`config.mk`:
```
export PLATFORM = ihp-sg13g2
export DESIGN_NAME = regfile_mp_flat
export DESIGN_NICKNAME = d
export VERILOG_FILES = /design/src/rtl/regfile_mp_if.sv /design/src/rtl/regfile_mp.sv /design/src/flat_wrapper.sv
export SDC_FILE = /design/constraint.sdc
export NUM_CORES = 1
export LEC_CHECK = 0
export BUFFER_PORTS_ARGS = -buffer_cell sg13g2_buf_2
export CORE_ASPECT_RATIO = 1.75
export CORE_UTILIZATION = 57
export CTS_BUF_LIST = sg13g2_buf_4
export CTS_CLUSTER_DIAMETER = 100
export DETAILED_ROUTE_END_ITERATION = 10
export PLACE_DENSITY = 0.82
export SYNTH_ARGS = -nofsm -noshare
export SYNTH_HDL_FRONTEND = slang
export SYNTH_SLANG_ARGS = --single-unit
```
`constraint.sdc`:
```
create_clock -name CLK -period 2.5 [get_ports CLK]
set_clock_uncertainty 0.05 [all_clocks]
set_input_delay 0.125 -clock CLK [delete_from_list [all_inputs] [get_ports CLK]]
set_output_delay 0.125 -clock CLK [all_outputs]
set_load 0.005 [all_outputs]
```
`src/rtl/regfile_mp_if.sv`:
```
// rtl/regfile_mp_if.sv - write/read port bundle for the multi-read-port register file
interface regfile_mp_if #(
    parameter int XLEN  = 32,
    parameter int AW    = 5,
    parameter int NREAD = 2
);
    logic                  WE3;
    logic [AW-1:0]         A3;
    logic [XLEN-1:0]       WD3;
    logic [NREAD-1:0]      RE;
    logic [NREAD*AW-1:0]   RA;
    logic [NREAD*XLEN-1:0] RD;
    logic                  BUSY;

    modport master (output WE3, A3, WD3, RE, RA, input RD, BUSY);
    modport slave  (input WE3, A3, WD3, RE, RA, output RD, BUSY);
endinterface

```
`src/rtl/regfile_mp.sv`:
```
// rtl/regfile_mp.sv - one-write, NREAD-read register file with post-reset clear sweep
module regfile_mp #(
    parameter int XLEN     = 32,
    parameter int DEPTH    = 32,
    parameter int NREAD    = 2,
    parameter int ZERO_REG = 1,
    parameter int BYPASS   = 1
) (
    input  logic         CLK,
    input  logic         RST,
    regfile_mp_if.slave  bus
);
    localparam int AW = ($clog2(DEPTH) < 1) ? 1 : $clog2(DEPTH);

    typedef enum logic {CLEAR, RUN} state_t;

    state_t                state_q, state_d;
    logic [AW-1:0]         cnt_q, cnt_d;
    logic                  busy_q, busy_d;
    logic [NREAD*XLEN-1:0] rd_q, rd_d;
    logic [XLEN-1:0]       mem_q [DEPTH];

    logic                  we_eff;
    logic                  wr_en;
    logic [AW-1:0]         wr_addr;
    logic [XLEN-1:0]       wr_data;

    function automatic logic in_range(input logic [AW-1:0] a);
        return 32'(a) < 32'(DEPTH);
    endfunction

    // The sweep borrows the single write port, so user writes only land in RUN.
    always_comb begin
        we_eff  = bus.WE3 && !busy_q && in_range(bus.A3)
                  && !((ZERO_REG != 0) && (bus.A3 == '0));
        state_d = state_q;
        cnt_d   = cnt_q;
        wr_en   = 1'b0;
        wr_addr = bus.A3;
        wr_data = bus.WD3;
        if (state_q == CLEAR) begin
            wr_en   = 1'b1;
            wr_addr = cnt_q;
            wr_data = '0;
            cnt_d   = cnt_q + 1'b1;
            if (32'(cnt_q) == 32'(DEPTH - 1)) begin
                state_d = RUN;
            end
        end else begin
            wr_en = we_eff;
        end
        busy_d = (state_d == CLEAR);
    end

    always_comb begin
        rd_d = rd_q;
        for (int i = 0; i < NREAD; i++) begin
            if (busy_q) begin
                rd_d[i*XLEN +: XLEN] = '0;
            end else if (bus.RE[i]) begin
                if (((ZERO_REG != 0) && (bus.RA[i*AW +: AW] == '0))
                    || !in_range(bus.RA[i*AW +: AW])) begin
                    rd_d[i*XLEN +: XLEN] = '0;
                end else if ((BYPASS != 0) && we_eff
                             && (bus.RA[i*AW +: AW] == bus.A3)) begin
                    rd_d[i*XLEN +: XLEN] = bus.WD3;
                end else begin
                    rd_d[i*XLEN +: XLEN] = mem_q[bus.RA[i*AW +: AW]];
                end
            end
        end
    end

    always_ff @(posedge CLK) begin
        if (RST) begin
            state_q <= CLEAR;
            cnt_q   <= '0;
            busy_q  <= 1'b1;
            rd_q    <= '0;
        end else begin
            state_q <= state_d;
            cnt_q   <= cnt_d;
            busy_q  <= busy_d;
            rd_q    <= rd_d;
        end
    end

    // Storage has no reset of its own; the sweep is what zeroes it.
    always_ff @(posedge CLK) begin
        if (!RST && wr_en) begin
            mem_q[wr_addr] <= wr_data;
        end
    end

    assign bus.RD   = rd_q;
    assign bus.BUSY = busy_q;
endmodule

```
`src/flat_wrapper.sv`:
```
// flat-port wrapper written by rule: the top's interface ports become plain ports
module regfile_mp_flat 
#(
    parameter int XLEN     = 32,
    parameter int DEPTH    = 32,
    parameter int NREAD    = 2,
    parameter int ZERO_REG = 1,
    parameter int BYPASS   = 1
)
  (CLK, RST, bus_WE3, bus_A3, bus_WD3, bus_RE, bus_RA, bus_RD, bus_BUSY);
  regfile_mp_if #(.XLEN(XLEN), .NREAD(NREAD)) bus_i ();
  input  logic CLK;
  input  logic RST;
  input wire logic [$bits(bus_i.WE3)-1:0] bus_WE3;
  input wire logic [$bits(bus_i.A3)-1:0] bus_A3;
  input wire logic [$bits(bus_i.WD3)-1:0] bus_WD3;
  input wire logic [$bits(bus_i.RE)-1:0] bus_RE;
  input wire logic [$bits(bus_i.RA)-1:0] bus_RA;
  output wire logic [$bits(bus_i.RD)-1:0] bus_RD;
  output wire logic [$bits(bus_i.BUSY)-1:0] bus_BUSY;
  assign bus_i.WE3 = bus_WE3;
  assign bus_i.A3 = bus_A3;
  assign bus_i.WD3 = bus_WD3;
  assign bus_i.RE = bus_RE;
  assign bus_i.RA = bus_RA;
  assign bus_RD = bus_i.RD;
  assign bus_BUSY = bus_i.BUSY;
  regfile_mp #(.XLEN(XLEN), .DEPTH(DEPTH), .NREAD(NREAD), .ZERO_REG(ZERO_REG), .BYPASS(BYPASS)) u_core (.CLK(CLK), .RST(RST), .bus(bus_i));
endmodule
```
==> results of run 1 <==
[flip-flops by register name (all words and copies together) (netlist names)]
register         count
u_core.mem_q      1024
u_core.bus.RD       64
u_core.cnt_q         5
u_core.bus.BUSY      1
u_core.state_q       1
[stage by stage]
stage	hold WS [ns]	cell area, µm²	cells	TNS [ns]	setup WS (ns)
floorplan	0.198	115000	5613	0	1.15
global placement	0.226	115000	5883	-0.0405	-0.0151
detailed placement	0.229	115000	5883	-0.188	-0.0499
CTS	0.00406	119000	6162	0	0.0425
global route	0.000829	120000	6181	0	0.0610
finish	0.0962	120000	6181	0	0.203
[worst max-delay path, stage by stage, from the launching register on]
cell             delay [ns]
sg13g2_dfrbpq_1        0.25
sg13g2_buf_1           0.16
sg13g2_buf_1           0.17
sg13g2_nand3b_1        0.13
sg13g2_o21ai_1         0.19
sg13g2_nand3_1         0.54
sg13g2_buf_1           0.31
sg13g2_buf_1           0.23
sg13g2_o21ai_1         0.12
[cells by family after synthesis]
logic type                count (synthesis)  share of synthesized area (%)
AOI/OAI and AO/OA                       659                           5.84
buffers and inverters                   548                           5.90
xor gates and xnor gates                 14                          0.190
muxes                                  1240                           30.8
other                                     1                        0.00678
and+or+nand+nor                         962                           7.17
DFF                                    1095                           50.1
[worst max path at each step]
stage / start / endpoint / slack [ns] / depth (start not counted)
2_1_floorplan: bus_RA[7] / u_core.bus.RD[61] / 1.15 / 7
3_3_place_gp: bus_RA[5] / u_core.bus.RD[34] / -0.02 / 9
3_5_place_dp: bus_RA[5] / u_core.bus.RD[33] / -0.05 / 9
4_1_cts: u_core.bus.BUSY / u_core.bus.RD[63] / 0.04 / 7
5_1_grt: u_core.state_q / u_core.mem_q[11][2] / 0.06 / 9
6_report: u_core.state_q / u_core.mem_q[9][17] / 0.20 / 8
[per-layer routing]
layer | vias up | part of all wire [%]
Metal5 | - | 0.24
Metal4 | 63 | 10
Metal3 | 2619 | 39
Metal2 | 21300 | 50
Metal1 | 20300 | -
[what timing repair did]
item,in CTS,in global routing
hold buffers,83,19
resized for setup,0,1
hold endpoints to repair,992,46
endpoints found under the setup margin,0,8
[cell usage after synthesis (2+ instances only)]
cell,n,area (µm²)
sg13g2_nor4_2,2,43.5
sg13g2_buf_2,163,1480
sg13g2_a221oi_1,9,131
sg13g2_nand2b_1,34,308
sg13g2_buf_1,159,1150
sg13g2_mux4_1,527,20100
sg13g2_a21oi_2,2,29.0
sg13g2_buf_8,49,1160
sg13g2_inv_1,8,43.5
sg13g2_xnor2_1,12,174
sg13g2_nand3_1,76,689
sg13g2_a21oi_1,64,581
sg13g2_nor3_2,3,49.0
sg13g2_nor3_1,5,45.4
sg13g2_nand2_2,3,32.7
sg13g2_nor2_1,86,624
sg13g2_nand2_1,592,4300
sg13g2_nor4_1,20,218
sg13g2_mux2_1,713,12900
sg13g2_nor2b_1,26,236
sg13g2_and2_1,68,617
sg13g2_a21o_1,10,127
sg13g2_nand3b_1,7,88.9
sg13g2_o21ai_1,474,4300
sg13g2_dfrbpq_1,1095,53600
sg13g2_xor2_1,2,29.0
sg13g2_buf_4,168,2440
sg13g2_a22oi_1,100,1080
sg13g2_or2_1,11,99.8
sg13g2_nand4_1,24,261
sg13g2_or4_1,2,29.0
[power by group]
group / switching [mW] / total, mW / internal [mW]
logic: 0.974 / 2.18 / 1.20
clock network: 4.11 / 7.01 / 2.89
registers: 0.0450 / 23.7 / 23.6
[cell type report]
| class | count | area (µm²) | area share [%] |
|---|---|---|---|
| clock buffer | 195 | 2830 | 2.36 |
| clock inverter | 1 | 5.44 | 0.00454 |
| inverter | 8 | 43.5 | 0.0364 |
| multi-input combinational | 2875 | 47200 | 39.4 |
| sequential | 1095 | 53600 | 44.8 |
| tie | 1095 | 7950 | 6.63 |
| timing repair buffer | 912 | 8160 | 6.81 |
==> metrics.yaml, run 1 <==
outcome: "finished with violations"
violations: "max-fanout violations"
crit_arrival_ns: 2.78
drt_wl_total_mm: 256
synthesis.yosys.warnings: 1
tritoncts: "built"
global_route_track_usage_on_metal2_pct: 37.6
timing.hold.worst.class: "primary input to flop"
slew_headroom_pct: 58.7
maxCapViolCount: 0
p_total_mw: 32.9
data_required_critical_path_ns: 2.98
vias_per_cell: 7.16
max-vdd-ir-drop_mv: 6.64
die_area_um2: 221000
final_cycle_share_pct: 91.9
gr-total-overflow: 0
detailroute.via_count: 44300
track_usage_pct: 14.7
path_max_fanout: 8
start_util_pct: 57.3
tritoncts.num_buffers: 186
remaining_drcs: 0
port-buffer-count: 116
clock_tree.root_cell: "sg13g2_buf_4"
synthesis.area_per_instance_um2: 23.7
cp-start-kind: "flop"
setup.worst_path.end_class: "flop"
power.static_leakage_nw: 4870
dr_wl_metal4_mm: 26.8
hold_end: "u_core.bus.RD[58]"
grt_pass1_vias: 42300
iteration_count_of_the_initial_detailed_routing_pass: 5
std_cell_rows: 151
insertion_delay_ns: 0.68
antenna_violations_before_repair: 1
timing_hold_violations_final: 0
min-delay-start: "bus_RA[7]"
max_fanout_violation_count: 1
synth.cell_area_um2: 107000
yosys_register_bits: 1095
detail_route.wl_per_cell_um: 41.4
setup.worst_path.class: "flop to flop"
metal2Wirelength_mm: 129
grt_max_degree: 17
tap_cells: 0
fp.dieH_um: 608
cts_max_path_buffers: 4
slew_viol_final: 0
ios: 117
numClockSinks: 1095
nFillCells: 8527
finalSetupViolCount: 0
dp_hpwl_mm: 197
layout.cells.most_common_list: "1095 x sg13g2_dfrbpq_1, 1095 x sg13g2_tiehi, 713 x sg13g2_mux2_1"
r2r_setup_slack_ns: 0.20
final_core_utilization_pct: 64.1
fin_crit_ns: 2.30
tightestPinTransition_ns: 1.04
placeableCoreArea_um2: 187000
postRouteAntennaNets: 0
ff2ff_path_depth: 8
seq_total_area_yosys_pct: 50.1
detailedRoute.firstIterationViolations: 4233
reg2reg_from: "u_core.state_q"
holdPathStages: 7
gr-usage-metal3_pct: 20.3
num-nets-final: 6225
powerDensity_nw_per_um2: 274
routabilityCongestion: 0.505
crit-reg2reg-capture: "u_core.mem_q[9][17]"
synth_top_flop_cell: "sg13g2_dfrbpq_1"
h-tree-depth: 5
synthCells: 4519
fmax_mhz: 435
grt_setup_unrepaired: "false"
metal3_wl_post_dr_mm: 99.4
wire_length_of_the_first_global_routing_pass_mm: 364
synth_cell_types: 36
cts.repair_timing.setup_buffer_count: 0
drive_above_1_share_pct: 7.35
groute.layer.metal4.usage_pct: 2.69
clkSlewWorstSetupHoldPaths_ns: 0.05
die_width_um: 363
globalRoute.busiestLayer: "Metal2"
antenna_cells: 0
area_delta_synth_final_pct: 11.8
Note: power is estimated with default switching activity, not from simulation.
==> run 2, diff against run 1 <==
--- a/config.mk
+++ b/config.mk
@@ -7,11 +7,12 @@
 export LEC_CHECK = 0
 export BUFFER_PORTS_ARGS = -buffer_cell sg13g2_buf_2
 export CORE_ASPECT_RATIO = 1.75
-export CORE_UTILIZATION = 57
+export CORE_UTILIZATION = 45
 export CTS_BUF_LIST = sg13g2_buf_4
 export CTS_CLUSTER_DIAMETER = 100
 export DETAILED_ROUTE_END_ITERATION = 10
-export PLACE_DENSITY = 0.82
+export PLACE_DENSITY = 0.68
+export REMOVE_ABC_BUFFERS = 1
 export SYNTH_ARGS = -nofsm -noshare
 export SYNTH_HDL_FRONTEND = slang
 export SYNTH_SLANG_ARGS = --single-unit
==> metrics.yaml, run 2 (synthesis gave the netlist of run 1 again) <==
num-nets-final: 6276  # was 6225
path_depth: 9  # was 8
max-vdd-ir-drop_mv: 5.14  # was 6.64 mV
fp.dieH_um: 680  # was 608 µm
p_total_mw: 33.0  # was 32.9 mW
cp_num_buf_inv: 4  # unchanged
reg2reg_from: "u_core.state_q"  # unchanged
largest_delay_contributor_family_on_the_critical_path: "buffers and inverters"  # unchanged
r2r_setup_slack_ns: 0.20  # about the same
clock_tree.root_cell: "sg13g2_buf_4"  # unchanged
number_of_flip_flops_in_the_largest_register: 1024  # unchanged
drive_above_1_share_pct: 8.50  # was 7.35%
placeableCoreArea_um2: 237000  # was 187000 µm²
critical_path.most_common_cell: "sg13g2_buf_1"  # unchanged
clkSlewWorstSetupHoldPaths_ns: 0.06  # was 0.05 ns
powerDensity_nw_per_um2: 273  # was 274 nW/µm²
detail_route.wl_per_cell_um: 43.1  # was 41.4 µm
crit_arrival_ns: 2.80  # was 2.78 ns
postRouteAntennaNets: 0  # unchanged
finalHoldWorstSlack_ns: 0.103  # was 0.0962 ns
final_cycle_share_pct: 92.1  # was 91.9%
tritoncts: "built"  # unchanged
finish.instance_area_um2: 121000  # was 120000 µm²
data_required_critical_path_ns: 3.00  # was 2.98 ns
iteration_count_of_the_initial_detailed_routing_pass: 5  # unchanged
vias_per_cell: 6.98  # was 7.16
placement.cell_area_um2: 116000  # was 115000 µm²
min-delay-start: "bus_WD3[14]"  # was bus_RA[7]
setup.worst_path.class: "flop to flop"  # unchanged
path_max_fanout: 8  # unchanged
port-buffer-count: 116  # unchanged
track_usage_pct: 12.3  # was 14.7%
final_core_utilization_pct: 51.0  # was 64.1%
slew_headroom_pct: 71.8  # was 58.7%
numClockSinks: 1095  # unchanged
tap_cells: 0  # unchanged
routabilityCongestion: 0.497  # was 0.505
power.static_leakage_nw: 7840  # was 4870 nW
antenna_violations_before_repair: 4  # was 1
slew_viol_final: 0  # unchanged
ios: 117  # unchanged
cts_max_path_buffers: 4  # unchanged
wire_length_of_the_first_global_routing_pass_mm: 376  # was 364 mm
tritoncts.num_buffers: 186  # unchanged
cp-start-kind: "flop"  # unchanged
die_width_um: 404  # was 363 µm
path_cells: "buf_1, buf_1, nand3_1, o21ai_1, nand2_1, nor2b_1, buf_1, buf_2, mux2_1"  # was buf_1, buf_1, nand3b_1, o21ai_1, nand3_1, buf_1, buf_1, o21ai_1
crit-reg2reg-capture: "u_core.mem_q[29][1]"  # was u_core.mem_q[9][17]
finalSetupViolCount: 0  # unchanged
layout.cells.most_common_list: "1095 x sg13g2_dfrbpq_1, 1095 x sg13g2_tiehi, 713 x sg13g2_mux2_1"  # unchanged
largest_register: "u_core.mem_q"  # unchanged
crit_path_max_incr_delay_ns: 0.30  # was 0.54 ns
insertion_delay_ns: 0.68  # about the same
maxCapViolCount: 0  # unchanged
cts_repair_resize_count: 0  # unchanged
std_cell_rows: 170  # was 151
max_fanout_violation_count: 2  # was 1
fmax_mhz: 435  # about the same
detailedRoute.firstIterationViolations: 3458  # was 4233
area_delta_synth_final_pct: 12.7  # was 11.8%
fin_crit_ns: 2.30  # about the same
die_area_um2: 275000  # was 221000 µm²
grt_setup_unrepaired: "false"  # unchanged
grt_max_degree: 17  # unchanged
timing_hold_violations_final: 0  # unchanged
start_util_pct: 45.3  # was 57.3%
dp_hpwl_mm: 210  # was 197 mm
holdPathStages: 4  # was 7
setup.worst_path.end_class: "flop"  # unchanged
grt_pass1_vias: 42100  # was 42300
timing.hold.worst.class: "primary input to flop"  # unchanged
outcome: "finished with violations"  # unchanged
gr-total-overflow: 0  # unchanged
detailroute.via_count: 43500  # was 44300
drt_wl_total_mm: 269  # was 256 mm
nFillCells: 12800  # was 8527
ff2ff_path_depth: 9  # was 8
h-tree-depth: 5  # unchanged
violations: "max-fanout violations"  # unchanged
cpMaxStageDelayCell: "sg13g2_dfrbpq_1"  # was sg13g2_nand3_1
hold_end: "u_core.mem_q[12][14]"  # was u_core.bus.RD[58]
tightestPinTransition_ns: 0.707  # was 1.04 ns
remaining_drcs: 0  # unchanged
-- run 2: changes by cell type in the layout (fill, tap and decap cells not counted) --
cell,delta
sg13g2_dlygate4sd3_1,-2
sg13g2_nor2b_2,-1
sg13g2_nor2b_1,+1
sg13g2_buf_16,+1
sg13g2_buf_1,-24
sg13g2_buf_8,+18
sg13g2_buf_2,+33
sg13g2_antennanp,+4
sg13g2_buf_4,+25
-- run 2: what timing repair did --
action,in CTS,in global routing
endpoints found under the hold margin,929,58
setup buffers,0,0
hold buffers,79,21
-- run 2: worst reg2reg max path, stage delays in order (launching register included) --
cell             delay [ns]
sg13g2_dfrbpq_1        0.30
sg13g2_buf_1           0.13
sg13g2_buf_1           0.21
sg13g2_nand3_1         0.11
sg13g2_o21ai_1         0.17
sg13g2_nand2_1         0.22
sg13g2_nor2b_1         0.27
sg13g2_buf_1           0.25
sg13g2_buf_2           0.25
sg13g2_mux2_1          0.20
-- run 2: per-stage QoR --
stage	setup slack (ns)	setup TNS, ns	instances
final	0.199	0	6236
after global routing	0.00964	0	6232
after CTS	0.237	0	6211
after detailed placement	0.169	0	5936
after global placement	0.191	0	5936
after floorplan	-0.854	-573.55	5073
-- run 2: worst max path at each step --
stage	start	endpoint	slack [ns]
floorplan	u_core.state_q	u_core.mem_q[4][0]	-0.85
CTS	u_core.state_q	u_core.mem_q[28][28]	0.24
global route	u_core.state_q	u_core.mem_q[29][4]	0.01
global placement	bus_RA[1]	u_core.bus.RD[13]	0.19
finish	u_core.state_q	u_core.mem_q[29][1]	0.20
detailed placement	bus_RA[2]	u_core.bus.RD[25]	0.17
-- run 2: power by group --
group	switching, mW	internal, mW
clock	4.16	2.89
sequential	0.0441	23.6
combinational	0.990	1.23
-- run 2: area by class of cell --
cell class	count	area, µm²	area share [%]
flip-flops and latches	1095	53600	44.4
multi-input cells	2875	47200	39.1
repair buffers	963	9080	7.52
tie cells	1095	7950	6.58
clock buffers	195	2830	2.34
inverters	8	43.5	0.0361
diodes	4	21.8	0.0180
clock inverters	1	5.44	0.00451
-- run 2: per-layer routing --
layer / global-route usage [%] / part of all wire, % / wire length (µm) / vias up
Metal5: 0 / 0.13 / 346 / -
Metal4: 1.45 / 8.2 / 22100 / 35
Metal3: 16.4 / 37 / 99800 / 1983
Metal2: 33.3 / 54 / 146000 / 21100
Metal1: - / - / - / 20400
==> run 3, diff against run 2 <==
--- a/config.mk
+++ b/config.mk
@@ -7,11 +7,11 @@
 export LEC_CHECK = 0
 export BUFFER_PORTS_ARGS = -buffer_cell sg13g2_buf_2
 export CORE_ASPECT_RATIO = 1.75
-export CORE_UTILIZATION = 45
+export CORE_UTILIZATION = 46
 export CTS_BUF_LIST = sg13g2_buf_4
 export CTS_CLUSTER_DIAMETER = 100
 export DETAILED_ROUTE_END_ITERATION = 10
-export PLACE_DENSITY = 0.68
+export PLACE_DENSITY = 0.69
 export REMOVE_ABC_BUFFERS = 1
 export SYNTH_ARGS = -nofsm -noshare
 export SYNTH_HDL_FRONTEND = slang
==> metrics.yaml, run 3 (synthesis gave the netlist of run 1 again) <==
detailroute.via_count: 43800  # was 43500
p_total_mw: 33.0  # about the same
path_cells: "dlygate4sd3_1, dlygate4sd3_1, buf_2, buf_1, inv_1, buf_2, mux2_1, nand3_1, dlygate4sd3_1, o21ai_1, dlygate4sd3_1"  # was buf_1, buf_1, nand3_1, o21ai_1, nand2_1, nor2b_1, buf_1, buf_2, mux2_1
tritoncts.num_buffers: 186  # unchanged
path_depth: 11  # was 9
grt_pass1_vias: 42100  # about the same
largest_delay_contributor_family_on_the_critical_path: "buffers and inverters"  # unchanged
tritoncts: "built"  # unchanged
cp-start-kind: "primary input"  # was flop
timing_hold_violations_final: 0  # unchanged
crit_arrival_ns: 3.00  # was 2.80 ns
path_max_fanout: 7  # was 8
max_fanout_violation_count: 2  # unchanged
final_cycle_share_pct: 99.0  # was 92.1%
setup.worst_path.class: "primary input to flop"  # was flop to flop
die_width_um: 400  # was 404 µm
routabilityCongestion: 0.493  # was 0.497
groute.layer.metal4.usage_pct: 1.87  # was 1.45%
setup.worst_path.end_class: "flop"  # unchanged
fmax_mhz: 404  # was 435 MHz
drt_wl_total_mm: 269  # about the same
postRouteAntennaNets: 0  # unchanged
detailedRoute.firstIterationViolations: 3667  # was 3458
grt_setup_unrepaired: "false"  # unchanged
clock_tree.root_cell: "sg13g2_buf_4"  # unchanged
finalHoldWorstSlack_ns: 0.113  # was 0.103 ns
std_cell_rows: 168  # was 170
powerDensity_nw_per_um2: 273  # about the same
dp_hpwl_mm: 208  # was 210 mm
layout.cells.most_common_list: "1095 x sg13g2_dfrbpq_1, 1095 x sg13g2_tiehi, 713 x sg13g2_mux2_1"  # unchanged
outcome: "finished with violations"  # unchanged
die_area_um2: 269000  # was 275000 µm²
cp_num_buf_inv: 8  # was 4
vias_per_cell: 7.02  # was 6.98
detail_route.wl_per_cell_um: 43.1  # about the same
crit_path_max_incr_delay_ns: 0.40  # was 0.30 ns
number_of_flip_flops_in_the_largest_register: 1024  # unchanged
remaining_drcs: 0  # unchanged
cts_max_path_buffers: 4  # unchanged
largest_register: "u_core.mem_q"  # unchanged
area_delta_synth_final_pct: 12.7  # about the same
track_usage_pct: 12.6  # was 12.3%
gr-total-overflow: 0  # unchanged
fp.dieH_um: 673  # was 680 µm
gr-usage-metal3_pct: 16.5  # was 16.4%
tightestPinTransition_ns: 0.713  # was 0.707 ns
start_util_pct: 46.3  # was 45.3%
maxCapViolCount: 0  # unchanged
clkSlewWorstSetupHoldPaths_ns: 0.06  # about the same
violations: "max-fanout violations"  # unchanged
cpMaxStageDelayCell: "sg13g2_dlygate4sd3_1"  # was sg13g2_dfrbpq_1
insertion_delay_ns: 0.70  # was 0.68 ns
num-nets-final: 6278  # was 6276
wire_length_of_the_first_global_routing_pass_mm: 375  # was 376 mm
data_required_critical_path_ns: 3.02  # was 3.00 ns
nFillCells: 12300  # was 12800
global_route_track_usage_on_metal2_pct: 33.8  # was 33.3%
grt_max_degree: 17  # unchanged
finalSetupViolCount: 0  # unchanged
tap_cells: 0  # unchanged
drive_above_1_share_pct: 8.50  # about the same
slew_headroom_pct: 71.6  # was 71.8%
max-vdd-ir-drop_mv: 6.77  # was 5.14 mV
slew_viol_final: 0  # unchanged
numClockSinks: 1095  # unchanged
ios: 117  # unchanged
antenna_violations_before_repair: 5  # was 4
iteration_count_of_the_initial_detailed_routing_pass: 7  # was 5
placeableCoreArea_um2: 231000  # was 237000 µm²
power.static_leakage_nw: 7540  # was 7840 nW
globalRoute.busiestLayer: "Metal2"  # unchanged
multi_input_comb_area_um2: 47200  # about the same
ff_latch_area_um2: 53600  # unchanged
timing.hold.worst.class: "primary input to flop"  # unchanged
critical_path.most_common_cell: "sg13g2_dlygate4sd3_1"  # was sg13g2_buf_1
ff2ff_path_depth: 8  # was 9
port-buffer-count: 116  # unchanged
fin_crit_ns: 2.47  # was 2.30 ns
h-tree-depth: 5  # unchanged
holdPathStages: 7  # was 4
-- run 3: final timing paths --
path,to,slack (ns),from
setup / recovery,u_core.bus.RD[20],0.03,bus_RA[3]
hold / removal,u_core.bus.RD[31],0.11,bus_RA[1]
setup reg to reg,u_core.mem_q[31][27],0.11,u_core.state_q
hold reg to reg,u_core.mem_q[0][11],0.24,u_core.mem_q[0][11]
-- run 3: through the flow --
stage	std cells	worst slack (ns)	util, %	area (µm²)	setup TNS, ns
global placement	5923	-0.0370	50.1	116000	-0.0904
global route	6234	0.0570	52.2	121000	0
CTS	6213	0.0770	52.0	120000	0
floorplan	5073	-0.854	-	109000	-573.55
finish	6238	0.0261	52.2	121000	0
detailed placement	5923	-0.0621	50.1	116000	-0.460
-- run 3: power by group --
group | switching [mW] | internal (mW)
clock | 4.19 | 2.89
sequential | 0.0445 | 23.6
combinational | 0.996 | 1.22
total | 5.23 | 27.8
-- run 3: metal layers --
| metal | up-vias | wire (µm) |
|---|---|---|
| Metal1 | 20500 | - |
| Metal2 | 21300 | 146000 |
| Metal3 | 2031 | 99000 |
| Metal4 | 27 | 23300 |
| Metal5 | - | 273 |
-- run 3: worst min-delay path, stage by stage --
cell and delay [ns]:
sg13g2_buf_2 0.10, sg13g2_nor3_1 0.15, sg13g2_nand2_1 0.06, sg13g2_nand4_1 0.15, sg13g2_nor2_1 0.09, sg13g2_nor4_1 0.05, sg13g2_nand2b_1 0.07
-- run 3: repair_timing --
item	in CTS	in global routing
setup buffers	2	0
hold endpoints to repair	982	62
hold buffers	92	21
pin swaps	1	0
cloned	0	0
setup endpoints to repair	32	27
resized for setup	1	1
-- run 3: layout make-up --
class / instances / area share [%]
Sequential cell: 1095 / 44.4
Multi-Input combinational cell: 2875 / 39.1
Clock inverter: 1 / 0.00451
Tie cell: 1095 / 6.58
Timing Repair Buffer: 965 / 7.54
Inverter: 8 / 0.0361
Clock buffer: 195 / 2.34
Antenna cell: 4 / 0.0180
